<file path="src/rtl/riscv_mc_pkg.sv">
// Shared types and encodings for the multicycle RISC-V control FSM.
package riscv_mc_pkg;

  typedef enum logic [3:0] {
    S_IDLE     = 4'd0,
    S_FETCH    = 4'd1,
    S_DECODE   = 4'd2,
    S_MEM_ADDR = 4'd3,
    S_MEM_RD   = 4'd4,
    S_MEM_WR   = 4'd5,
    S_WB_MEM   = 4'd6,
    S_EXEC_R   = 4'd7,
    S_EXEC_I   = 4'd8,
    S_WB_ALU   = 4'd9,
    S_BRANCH   = 4'd10,
    S_ILLEGAL  = 4'd11
  } state_t;

  localparam logic [6:0] R_TYPE = 7'b0110011;
  localparam logic [6:0] I_TYPE = 7'b0010011;
  localparam logic [6:0] LW     = 7'b0000011;
  localparam logic [6:0] SW     = 7'b0100011;
  localparam logic [6:0] BR     = 7'b1100011;

  localparam logic [1:0] SRCA_PC    = 2'b00;
  localparam logic [1:0] SRCA_RS1   = 2'b01;
  localparam logic [1:0] SRCA_OLDPC = 2'b10;

  localparam logic [1:0] SRCB_RS2  = 2'b00;
  localparam logic [1:0] SRCB_FOUR = 2'b01;
  localparam logic [1:0] SRCB_IMM  = 2'b10;

  localparam logic [1:0] ALU_ADD = 2'b00;
  localparam logic [1:0] ALU_BR  = 2'b01;
  localparam logic [1:0] ALU_R   = 2'b10;
  localparam logic [1:0] ALU_I   = 2'b11;

  function automatic state_t decode_next(input logic [6:0] opcode);
    state_t nxt;
    case (opcode)
      LW, SW:  nxt = S_MEM_ADDR;
      R_TYPE:  nxt = S_EXEC_R;
      I_TYPE:  nxt = S_EXEC_I;
      BR:      nxt = S_BRANCH;
      default: nxt = S_ILLEGAL;
    endcase
    return nxt;
  endfunction

endpackage

</file>
<file path="src/rtl/multicycle_ctrl.sv">
// Multicycle RISC-V control unit: Moore-decoded datapath controls with a
// few Mealy qualifiers on memory completion and branch outcome.
module multicycle_ctrl
  import riscv_mc_pkg::*;
(
  input  logic       clk,
  input  logic       rst_n,
  input  logic [6:0] Opcode,
  input  logic       Zero,
  input  logic       mem_ready,
  output logic       MemReq,
  output logic       MemWe,
  output logic       IorD,
  output logic       IRWrite,
  output logic       PCWrite,
  output logic       PCSource,
  output logic [1:0] ALUSrcA,
  output logic [1:0] ALUSrcB,
  output logic [1:0] ALUOp,
  output logic       RegWrite,
  output logic       MemtoReg,
  output logic       instr_done,
  output logic       illegal,
  output logic [3:0] state_o
);

  state_t state, state_next;
  logic   illegal_q;

  always_ff @(posedge clk or negedge rst_n) begin
    if (!rst_n) begin
      state     <= S_IDLE;
      illegal_q <= 1'b0;
    end else begin
      state <= state_next;
      if (state_next == S_ILLEGAL) illegal_q <= 1'b1;
    end
  end

  always_comb begin
    state_next = state;
    MemReq     = 1'b0;
    MemWe      = 1'b0;
    IorD       = 1'b0;
    IRWrite    = 1'b0;
    PCWrite    = 1'b0;
    PCSource   = 1'b0;
    ALUSrcA    = SRCA_PC;
    ALUSrcB    = SRCB_RS2;
    ALUOp      = ALU_ADD;
    RegWrite   = 1'b0;
    MemtoReg   = 1'b0;
    instr_done = 1'b0;

    case (state)
      S_IDLE: state_next = S_FETCH;

      S_FETCH: begin
        MemReq  = 1'b1;
        ALUSrcA = SRCA_PC;
        ALUSrcB = SRCB_FOUR;
        ALUOp   = ALU_ADD;
        if (mem_ready) begin
          IRWrite    = 1'b1;
          PCWrite    = 1'b1;
          state_next = S_DECODE;
        end
      end

      // Target is computed from the old PC while the next state is chosen.
      S_DECODE: begin
        ALUSrcA    = SRCA_OLDPC;
        ALUSrcB    = SRCB_IMM;
        ALUOp      = ALU_ADD;
        state_next = decode_next(Opcode);
      end

      S_MEM_ADDR: begin
        ALUSrcA    = SRCA_RS1;
        ALUSrcB    = SRCB_IMM;
        ALUOp      = ALU_ADD;
        state_next = (Opcode == LW) ? S_MEM_RD : S_MEM_WR;
      end

      S_MEM_RD: begin
        MemReq = 1'b1;
        IorD   = 1'b1;
        if (mem_ready) state_next = S_WB_MEM;
      end

      S_MEM_WR: begin
        MemReq = 1'b1;
        MemWe  = 1'b1;
        IorD   = 1'b1;
        if (mem_ready) begin
          instr_done = 1'b1;
          state_next = S_FETCH;
        end
      end

      S_WB_MEM: begin
        RegWrite   = 1'b1;
        MemtoReg   = 1'b1;
        instr_done = 1'b1;
        state_next = S_FETCH;
      end

      S_EXEC_R: begin
        ALUSrcA    = SRCA_RS1;
        ALUSrcB    = SRCB_RS2;
        ALUOp      = ALU_R;
        state_next = S_WB_ALU;
      end

      S_EXEC_I: begin
        ALUSrcA    = SRCA_RS1;
        ALUSrcB    = SRCB_IMM;
        ALUOp      = ALU_I;
        state_next = S_WB_ALU;
      end

      S_WB_ALU: begin
        RegWrite   = 1'b1;
        instr_done = 1'b1;
        state_next = S_FETCH;
      end

      S_BRANCH: begin
        ALUSrcA    = SRCA_RS1;
        ALUSrcB    = SRCB_RS2;
        ALUOp      = ALU_BR;
        PCSource   = 1'b1;
        PCWrite    = Zero;
        instr_done = 1'b1;
        state_next = S_FETCH;
      end

      S_ILLEGAL: state_next = S_ILLEGAL;

      default: state_next = S_IDLE;
    endcase
  end

  assign illegal = illegal_q;
  assign state_o = state;

endmodule
</file>
<file path="config.mk">
export PLATFORM = ihp-sg13g2
export DESIGN_NAME = multicycle_ctrl
export DESIGN_NICKNAME = d
export VERILOG_FILES = /design/src/rtl/riscv_mc_pkg.sv /design/src/rtl/multicycle_ctrl.sv
export SDC_FILE = /design/constraint.sdc
export NUM_CORES = 1
export LEC_CHECK = 0
export BUFFER_PORTS_ARGS = -buffer_cell sg13g2_buf_2
export CAP_MARGIN = 25
export CORE_AREA = 18 18 81 84
export CTS_BUF_LIST = sg13g2_buf_16
export CTS_CLUSTER_DIAMETER = 40
export CTS_CLUSTER_SIZE = 7
export DETAILED_ROUTE_END_ITERATION = 16
export DIE_AREA = 0 0 99 102
export SETUP_SLACK_MARGIN = 0.15
export SYNTH_ARGS = -nofsm -noshare
export SYNTH_HDL_FRONTEND = slang
export SYNTH_SLANG_ARGS = --single-unit
</file>
<file path="constraint.sdc">
create_clock -name clk -period 3.45 [get_ports clk]
set_clock_uncertainty 0.2 [all_clocks]
set_input_delay 0.69 -clock clk [delete_from_list [all_inputs] [get_ports clk]]
set_output_delay 0.69 -clock clk [all_outputs]
set_load 0.02 [all_outputs]
</file>
==> results of run 1 <==
power groups by stage:
stage	clock, mW	combinational (mW)	sequential, mW
after floorplan	0	0.156	0.126
after global placement	0	0.247	0.119
after detailed placement	0	0.249	0.120
after CTS	0.156	0.250	0.119
after global routing	0.158	0.277	0.122
final	0.154	0.247	0.118
critical path, stage by stage:
cell and delay (ps):
buf_2 80, a21oi_1 70, o21ai_1 100, buf_2 130
path summary, 6_finish.rpt:
path	from	end	slack, ps	cells past startpoint
setup / recovery	mem_ready	instr_done	1500	4
hold / removal	illegal	illegal	80	1
setup reg to reg	state_o[1]	illegal	2120	6
hold reg to reg	illegal	illegal	80	1
max in group asynchronous	rst_n	state_o[0]	2450	1
min in group asynchronous	rst_n	state_o[1]	580	1
state kept, by name, indices dropped and copies added (netlist names):
name and cells:
illegal 1, state_o 4
Yosys cell counts (all sizes together):
| cell type | n |
|---|---|
| nand4 | 2 |
| and2 | 2 |
| nor2b | 2 |
| mux2 | 1 |
| o21ai | 11 |
| or2 | 8 |
| nor3 | 2 |
| dfrbpq | 5 |
| a21o | 1 |
| nand3 | 2 |
| a22oi | 1 |
| nor2 | 17 |
| a21oi | 6 |
| nand2 | 4 |
| inv | 6 |
| nand2b | 9 |
| a221oi | 1 |
| buf | 4 |
layout make-up:
| class | instances | area (µm²) | area share [%] |
|---|---|---|---|
| repair buffers | 34 | 301.2 | 22.37 |
| inverters | 6 | 32.66 | 2.426 |
| flip-flops and latches | 5 | 244.9 | 18.19 |
| clock inverters | 1 | 5.443 | 0.4043 |
| multi-input cells | 69 | 626.0 | 46.50 |
| clock buffers | 3 | 136.1 | 10.11 |
routing by layer:
metal	track usage [%]	wire length (µm)	vias to the layer above
Metal3	5.537	1163	2
Metal5	0	0	-
Metal1	-	-	349
Metal4	0	3	0
Metal2	10.01	1371	295
logic make-up after synthesis:
kind of cell           after synthesis
AOI/OAI and AO/OA                   20
buffers and inverters               10
DFF                                  5
muxes                                1
and+or+nand+nor                     48
stage by stage:
stage	worst slack [ps]	util, %	hold slack [ps]	power, mW
global route	1410	33.57	100.4	0.5566
floorplan	1531	-	127.6	0.2821
CTS	1483	33.57	84.23	0.5249
detailed placement	1487	30.05	79.47	0.3684
finish	1498	33.57	80.04	0.5199
global placement	1515	30.05	74.23	0.3663
==> flow_metrics.env, run 1 <==
export IMPL_cp_arrival_ps=1060
export IMPL_power_switching_share_pct=36.54
export IMPL_ys_ff_latch=5
export IMPL_cts_hold_buf=0
export IMPL_fin_nets=130
export IMPL_clock_latency_ps=120
export IMPL_start_kind="input pin"
export IMPL_yosysTopAreaCell="dfrbpq_1"
export IMPL_taps=0
export IMPL_p_comb_share_pct=47.6
export IMPL_power_share_sequential_pct=22.7
export IMPL_n_antenna_cell=0
export IMPL_final_cell_mix="buf_2, nor2_1, o21ai_1"
export IMPL_core_area_mm2=0.004010
export IMPL_path_clk_slew_ps=20
export IMPL_synth_cell_types=21
export IMPL_worst_endpoint_required_ps=2560
export IMPL_setup_viol=0
export IMPL_synthSimpleGateAreaFrac_pct=44.21
export IMPL_synth_compound_area_share_pct=20.46
export IMPL_wl_per_cell_um=21.51
export IMPL_tritoncts="done"
export IMPL_post_cts_resized=0
export IMPL_critPathCaptureType="primary output"
export IMPL_avgSynthCellArea_um2=11.19
export IMPL_drv_fanout=0
export IMPL_finalHoldViolations=0
export IMPL_dieHeight_um=102
export IMPL_syn_area_um2=939.9
export IMPL_cell_internal_pwr_mw=0.3298
export IMPL_placed_cell_area_mm2=0.001205
export IMPL_yosysSeqAreaShare_pct=26.06
export IMPL_rsz0062_at_grt="no"
export IMPL_grt_overflow_total=0
export IMPL_numCtsBuffers=3
export IMPL_fin_crit_ps=1952
export IMPL_grt_start_max_net_pins=9
export IMPL_dp_hpwl_mm=2.096
export IMPL_max_cap_violations=0
export IMPL_ys_top_cells_by_area="dfrbpq_1, nor2_1, o21ai_1"
export IMPL_wl_mm=2.538
export IMPL_dp_cells=114
export IMPL_dieWidth_um=99
export IMPL_timing_fmax_ghz=0.5122
export IMPL_initial_utilization_pct=23.44
export IMPL_hp_class="register to register"
export IMPL_cts_htree_levels=1
export IMPL_stdcell_area_mm2=0.001346
export IMPL_period_share_pct=56.59
export IMPL_antenna_left=0
export IMPL_final_common_cell="buf_2"
export IMPL_tns_ps=0
export IMPL_fillers=283
export IMPL_synth_xor_area_share_pct=0
export IMPL_power_frac_clock_pct=29.7
export IMPL_cts_root_buffer="buf_16"
export IMPL_cellPowerDensity_mw_per_mm2=386.2
export IMPL_ir_drop_v=0.0006320
export IMPL_syn_num_nets=95
export IMPL_drive_gt1_share_pct=32.20
export IMPL_crit_fanout=5
export IMPL_viasPerCell=5.475
export IMPL_maxSlewViolCount=0
export IMPL_synth_comb_area_leader="simple AND/OR/NAND/NOR gates"
export IMPL_drc_errors=0
export IMPL_grt_first_pass_wirelength_mm=4.219
export IMPL_rows=17
export IMPL_relSlewSlack_pct=90.28
export IMPL_yosysWarningCount=1
export IMPL_dr_pass1_iters=2
export IMPL_cts_sinks=5
export IMPL_p_leak_nw=173.2
export IMPL_die_area_mm2=0.01010
export IMPL_syn_inst=84
export IMPL_worst_slew_pin_slew_ps=243.7
export IMPL_grt_total_usage_pct=3.776
export IMPL_vias=646
export IMPL_clk_path_buf_depth=2
export IMPL_fin_cells=118
export IMPL_synth_top_area_share_pct=26.06
export IMPL_synthMuxAreaShare_pct=1.931
export IMPL_grt_pass1_vias=688
export IMPL_cts_setup_buffers=0
export IMPL_antenna_found_initial=0
export IMPL_gp_congestion=0.5717
export IMPL_ios=31
export IMPL_status="finished, final reports clean"
export IMPL_p_switching_mw=0.1899
export IMPL_worst_setup_path_type="input pin to primary output"
export IMPL_io_buffers=30
export IMPL_initialDrtViolationCount=77
export IMPL_syn_to_final_growth_pct=43.24
No activity file was read; power rests on OpenSTA's default activity.
==> inputs of run 2 (changes only) <==
- ABC_AREA: not set -> 1
- clock period: 3.45 -> 1.6 ns (I/O delays scaled with it)
==> flow_metrics.env, run 2 <==
export IMPL_rows=17
export IMPL_metal4_usage_pct=0
export IMPL_hp_class="register to register"
export IMPL_clk_path_buf_depth=2
export IMPL_syn_inst=87
export IMPL_dp_slack_ps=293.3
export IMPL_ys_ff_latch=5
export IMPL_cts_root_buffer="buf_16"
export IMPL_grt_overflow_total=0
export IMPL_grt_first_pass_wirelength_mm=3.808
export IMPL_wl_per_cell_um=18.79
export IMPL_antenna_found_initial=0
export IMPL_hold_depth=2
export IMPL_ff2ff_setup_slack_ps=500
export IMPL_whs_endpoint="illegal"
export IMPL_ys_top_cells_by_count="nand2_1, inv_1, nor2_2, nor2_1, nand3_1"
export IMPL_synth_cell_types=15
export IMPL_wl_metal4_um=30
export IMPL_initialDrtViolationCount=38
export IMPL_drive_gt1_share_pct=51.24
export IMPL_synth_main_ff_cell="dfrbpq_1"
export IMPL_grt_total_usage_pct=3.484
export IMPL_wl_mm=2.274
export IMPL_rsz0062_at_grt="no"
export IMPL_final_cell_mix="buf_2, inv_1, nand2_1"
export IMPL_min_from="illegal"
export IMPL_fin_cells=121
export IMPL_top_usage_layer="Metal2"
export IMPL_worst_slew_pin_slew_ps=126.8
export IMPL_io_buffers=30
export IMPL_dp_hpwl_mm=2.038
export IMPL_final_common_cell="buf_2"
export IMPL_maxSlewViolCount=0
export IMPL_ios=31
export IMPL_setup_viol=0
export IMPL_relSlewSlack_pct=94.94
export IMPL_timing_fmax_ghz=0.7390
export IMPL_dieHeight_um=102
export IMPL_die_area_mm2=0.01010
export IMPL_cts_hold_buf=0
export IMPL_r2r_start="state_o[0]"
export IMPL_gp_congestion=0.5165
export IMPL_tns_ps=0
export IMPL_yosysMostFrequentCell="nand2_1"
export IMPL_antenna_left=0
export IMPL_period_share_pct=84.58
export IMPL_vias=580
export IMPL_dr_pass1_iters=4
export IMPL_grt_pass1_vias=620
export IMPL_synth_comb_area_leader="simple AND/OR/NAND/NOR gates"
export IMPL_critPathCaptureType="primary output"
export IMPL_wirelength_metal2_mm=1.268
export IMPL_syn_num_nets=98
export IMPL_yosysWarningCount=1
export IMPL_r2r_cells=9
export IMPL_worst_setup_path_type="register to primary output"
export IMPL_crit_fanout=6
export IMPL_synthMuxAreaShare_pct=0
export IMPL_worst_endpoint_required_ps=1080
export IMPL_power_frac_clock_pct=27.1
export IMPL_tritoncts="done"
export IMPL_syn_to_final_growth_pct=46.37
export IMPL_drc_errors=0
export IMPL_p_comb_share_pct=49.0
export IMPL_fin_nets=133
export IMPL_largest_reg_flops=4
export IMPL_synth_top_area_share_pct=26.52
export IMPL_syn_area_um2=923.5
export IMPL_avgSynthCellArea_um2=10.62
export IMPL_clock_latency_ps=120
export IMPL_synth_xor_area_share_pct=0
export IMPL_start_kind="register"
export IMPL_n_antenna_cell=0
export IMPL_dp_cells=117
export IMPL_cellPowerDensity_mw_per_mm2=904.3
export IMPL_cp_arrival_ps=830
export IMPL_finalHoldViolations=0
export IMPL_dieWidth_um=99
export IMPL_max_cap_violations=0
export IMPL_synthSimpleGateAreaFrac_pct=51.67
export IMPL_numCtsBuffers=3
export IMPL_taps=0
export IMPL_grt_start_max_net_pins=9
export IMPL_ir_drop_v=0.01602
export IMPL_ys_top_cells_by_area="dfrbpq_1, nand2_1, nor2_2"
export IMPL_cts_htree_levels=1
export IMPL_path_clk_slew_ps=20
export IMPL_startpoint="state_o[2]"
export IMPL_yosysTopAreaCell="dfrbpq_1"
export IMPL_core_area_mm2=0.004010
export IMPL_power_share_sequential_pct=24.0
export IMPL_wl_metal3_um=976
export IMPL_status="finished, final reports clean"
export IMPL_r2r_end="illegal"
export IMPL_power_switching_share_pct=40.16
export IMPL_grt_util_metal3_pct=5.611
export IMPL_p_switching_mw=0.4910
export IMPL_yosysSeqAreaShare_pct=26.52
export IMPL_p_leak_nw=173.2
export IMPL_cts_sinks=5
export IMPL_drv_fanout=0
export IMPL_viasPerCell=4.793
export IMPL_fin_crit_ps=1353
export IMPL_grt_util_metal2_pct=8.604
export IMPL_setup_ws_ps=246.8
export IMPL_cell_internal_pwr_mw=0.7312
export IMPL_synth_compound_area_share_pct=8.444
export IMPL_hold_slack_ps=87.65
export IMPL_initial_utilization_pct=23.03
==> run 2: cell types whose count changed after synthesis, moves of 6 or more <==
cell	before	now
nand2b_1	9	3
nand3_1	2	8
nand2_2	1	7
nor2_1	15	9
inv_1	6	14
o21ai_1	11	2
or2_1	6	0
nand2_1	3	15
nor2_2	2	10
==> run 2: through the flow <==
step                util, %  power (mW)  instance area, µm²
floorplan                 -      0.6681               927.2
CTS                   33.44       1.225                1341
global route          33.71       1.317                1352
detailed placement    29.91      0.8903                1199
finish                33.71       1.222                1352
global placement      29.91      0.8825                1199
==> run 2: worst max-delay path, stage by stage (launching register included) <==
cell and delay [ps]:
dfrbpq_2 200, inv_2 40, nand2_2 90, inv_2 60, nand2_1 50, inv_1 60, a21o_1 120, buf_2 100
==> run 2: worst max-delay path by stage <==
stage	endpoint	slack (ps)	cells past startpoint
floorplan	instr_done	200	6
global placement	instr_done	300	8
detailed placement	PCWrite	290	6
CTS	PCWrite	170	6
global route	PCWrite	160	7
finish	PCWrite	250	7
==> run 2: area by class of cell <==
| class | count | area [µm²] |
|---|---|---|
| sequential | 5 | 252.2 |
| timing repair buffer | 30 | 272.2 |
| fill | 279 | 2658 |
| multi-input combinational | 62 | 562.5 |
| clock buffer | 3 | 136.1 |
| inverter | 20 | 123.4 |
| clock inverter | 1 | 5.443 |
==> run 2: logic make-up (layout without fill, tap and decap cells) <==
kind of cell / count (synthesis) / count (layout)
compound gates: 8 / 8
buf+inv: 20 / 54
flops: 5 / 5
simple gates: 54 / 54
==> run 2: power by group through the flow <==
| stage | combinational (mW) | sequential [mW] | clock, mW |
|---|---|---|---|
| after floorplan | 0.369 | 0.299 | 0 |
| after global placement | 0.600 | 0.282 | 0 |
| after detailed placement | 0.606 | 0.285 | 0 |
| after CTS | 0.607 | 0.284 | 0.334 |
| after global routing | 0.675 | 0.302 | 0.340 |
| final | 0.599 | 0.293 | 0.331 |
==> run 2: timing repair <==
| action | CTS | global route |
|---|---|---|
| endpoints found under the setup margin | 0 | 2 |
| gates resized for setup | 0 | 5 |
| hold endpoints to repair | 0 | 0 |
| setup buffers | 0 | 0 |
==> run 2: layer usage <==
layer	vias to the layer above	share of wire (%)
Metal2	239	56
Metal3	8	43
Metal5	-	0
Metal4	0	1.3
Metal1	333	-
==> inputs of run 3 (changes only) <==
- clock period: 1.6 -> 1.35 ns (I/O delays scaled with it)
==> flow_metrics.env, run 3 (synthesized netlist as in run 2, its figures left out) <==
export IMPL_status="finished, final reports clean"
export IMPL_grt_overflow_total=0
export IMPL_fin_nets=162
export IMPL_cts_sinks=5
export IMPL_tritoncts="done"
export IMPL_cp_arrival_ps=840
export IMPL_postLayoutCoreUtil_pct=44.34
export IMPL_path_clk_slew_ps=20
export IMPL_cts_root_buffer="buf_16"
export IMPL_hp_class="register to register"
export IMPL_antenna_left=0
export IMPL_gp_congestion=0.5052
export IMPL_ios=31
export IMPL_r2r_cells=11
export IMPL_hold_depth=2
export IMPL_viasPerCell=4.833
export IMPL_dp_hpwl_mm=2.115
export IMPL_rows=17
export IMPL_finalHoldViolations=0
export IMPL_critical_path_depth=6
export IMPL_worst_endpoint_required_ps=880
export IMPL_numCtsBuffers=3
export IMPL_grt_pass1_vias=741
export IMPL_initial_utilization_pct=23.03
export IMPL_fin_cells=150
export IMPL_period_share_pct=97.41
export IMPL_clock_latency_ps=120
export IMPL_setup_ws_ps=35.00
export IMPL_final_cell_mix="buf_2, buf_1, nand2_2"
export IMPL_stdcell_area_mm2=0.001778
export IMPL_crit_fanout=5
export IMPL_worst_slew_pin_slew_ps=165.6
export IMPL_clk_path_buf_depth=2
export IMPL_cts_hold_buf=0
export IMPL_grt_total_usage_pct=4.245
export IMPL_rsz0062_at_grt="yes"
export IMPL_hold_slack_ps=92.73
export IMPL_final_common_cell="buf_2"
export IMPL_n_antenna_cell=0
export IMPL_slowest_delay_ps=230
export IMPL_worst_setup_path_type="register to primary output"
export IMPL_dr_pass1_iters=4
export IMPL_grt_first_pass_wirelength_mm=4.716
export IMPL_cts_htree_levels=1
export IMPL_dp_slack_ps=134.8
export IMPL_drv_fanout=0
export IMPL_ir_drop_v=0.01234
export IMPL_wl_metal4_um=93
export IMPL_dp_cells=117
export IMPL_cellPowerDensity_mw_per_mm2=1095
export IMPL_taps=0
export IMPL_wl_per_cell_um=20.72
export IMPL_fin_crit_ps=1315
export IMPL_dieWidth_um=99
export IMPL_wl_mm=3.108
export IMPL_vias=725
export IMPL_io_buffers=30
export IMPL_core_area_mm2=0.004010
export IMPL_start_kind="register"
export IMPL_setup_viol=0
export IMPL_grt_start_max_net_pins=7
export IMPL_critPathCaptureType="primary output"
export IMPL_die_area_mm2=0.01010
export IMPL_dieHeight_um=102
export IMPL_syn_to_final_growth_pct=92.53
export IMPL_p_leak_nw=152.2
export IMPL_relSlewSlack_pct=93.40
export IMPL_largest_reg_flops=4
export IMPL_drive_gt1_share_pct=54.67
export IMPL_cp_top_family="flip-flops"
export IMPL_cpMaxStageDelayCell="dfrbpq_2"
export IMPL_maxSlewViolCount=0
export IMPL_drc_errors=0
export IMPL_antenna_found_initial=0
export IMPL_ff2ff_setup_slack_ps=120
export IMPL_timing_fmax_ghz=0.7605
export IMPL_crit_chain="inv_4 -> nor2_2 -> nand3_1 -> inv_1 -> a21o_1 -> buf_8"
export IMPL_wirelength_metal2_mm=1.873
export IMPL_wl_metal3_mm=1.140
export IMPL_max_cap_violations=0
export IMPL_path_buf_inv=3
export IMPL_placed_cell_area_mm2=0.001223
export IMPL_initialDrtViolationCount=46
==> run 3: repair_timing <==
action / 4_1_cts / 5_1_grt
resized for setup: 9 / 16
pin swaps: 7 / 6
setup buffers: 21 / 8
setup endpoints to repair: 9 / 14
==> run 3: worst paths after layout <==
| path | end | startpoint |
|---|---|---|
| max | PCWrite | state_o[0] |
| min | illegal | illegal |
| max reg2reg | illegal | state_o[0] |
| min reg2reg | illegal | illegal |
| max in group asynchronous | state_o[2] | rst_n |
| min in group asynchronous | state_o[0] | rst_n |
==> run 3: stage by stage <==
step,power (mW),setup TNS [ps]
6_report,1.948,0
5_1_grt,2.068,-39.73
4_1_cts,1.673,0
3_5_place_dp,1.083,0
3_3_place_gp,1.070,0
2_1_floorplan,0.8150,0
==> run 3: power breakdown <==
group          switching, mW  internal, mW
logic                  0.611         0.607
registers             0.0561         0.282
clock network         0.0672         0.324
total                  0.734          1.21
==> run 3: cell type report <==
type | count | area (µm²)
multi-input cells | 62 | 589.7
inverters | 20 | 134.3
clock buffers | 3 | 136.1
clock inverters | 1 | 5.443
repair buffers | 59 | 660.4
flip-flops and latches | 5 | 252.2
fillers | 273 | 2232
==> run 3: worst min-delay path, cell delays in order (launching register included) <==
cell and delay (ps):
dfrbpq_1 170, inv_1 40, nand2_2 40
==> run 3: routing by layer <==
layer / track usage [%] / share of wire, %
Metal5: 0 / 0
Metal2: 11.19 / 60
Metal4: 0 / 3.0
Metal3: 6.280 / 37
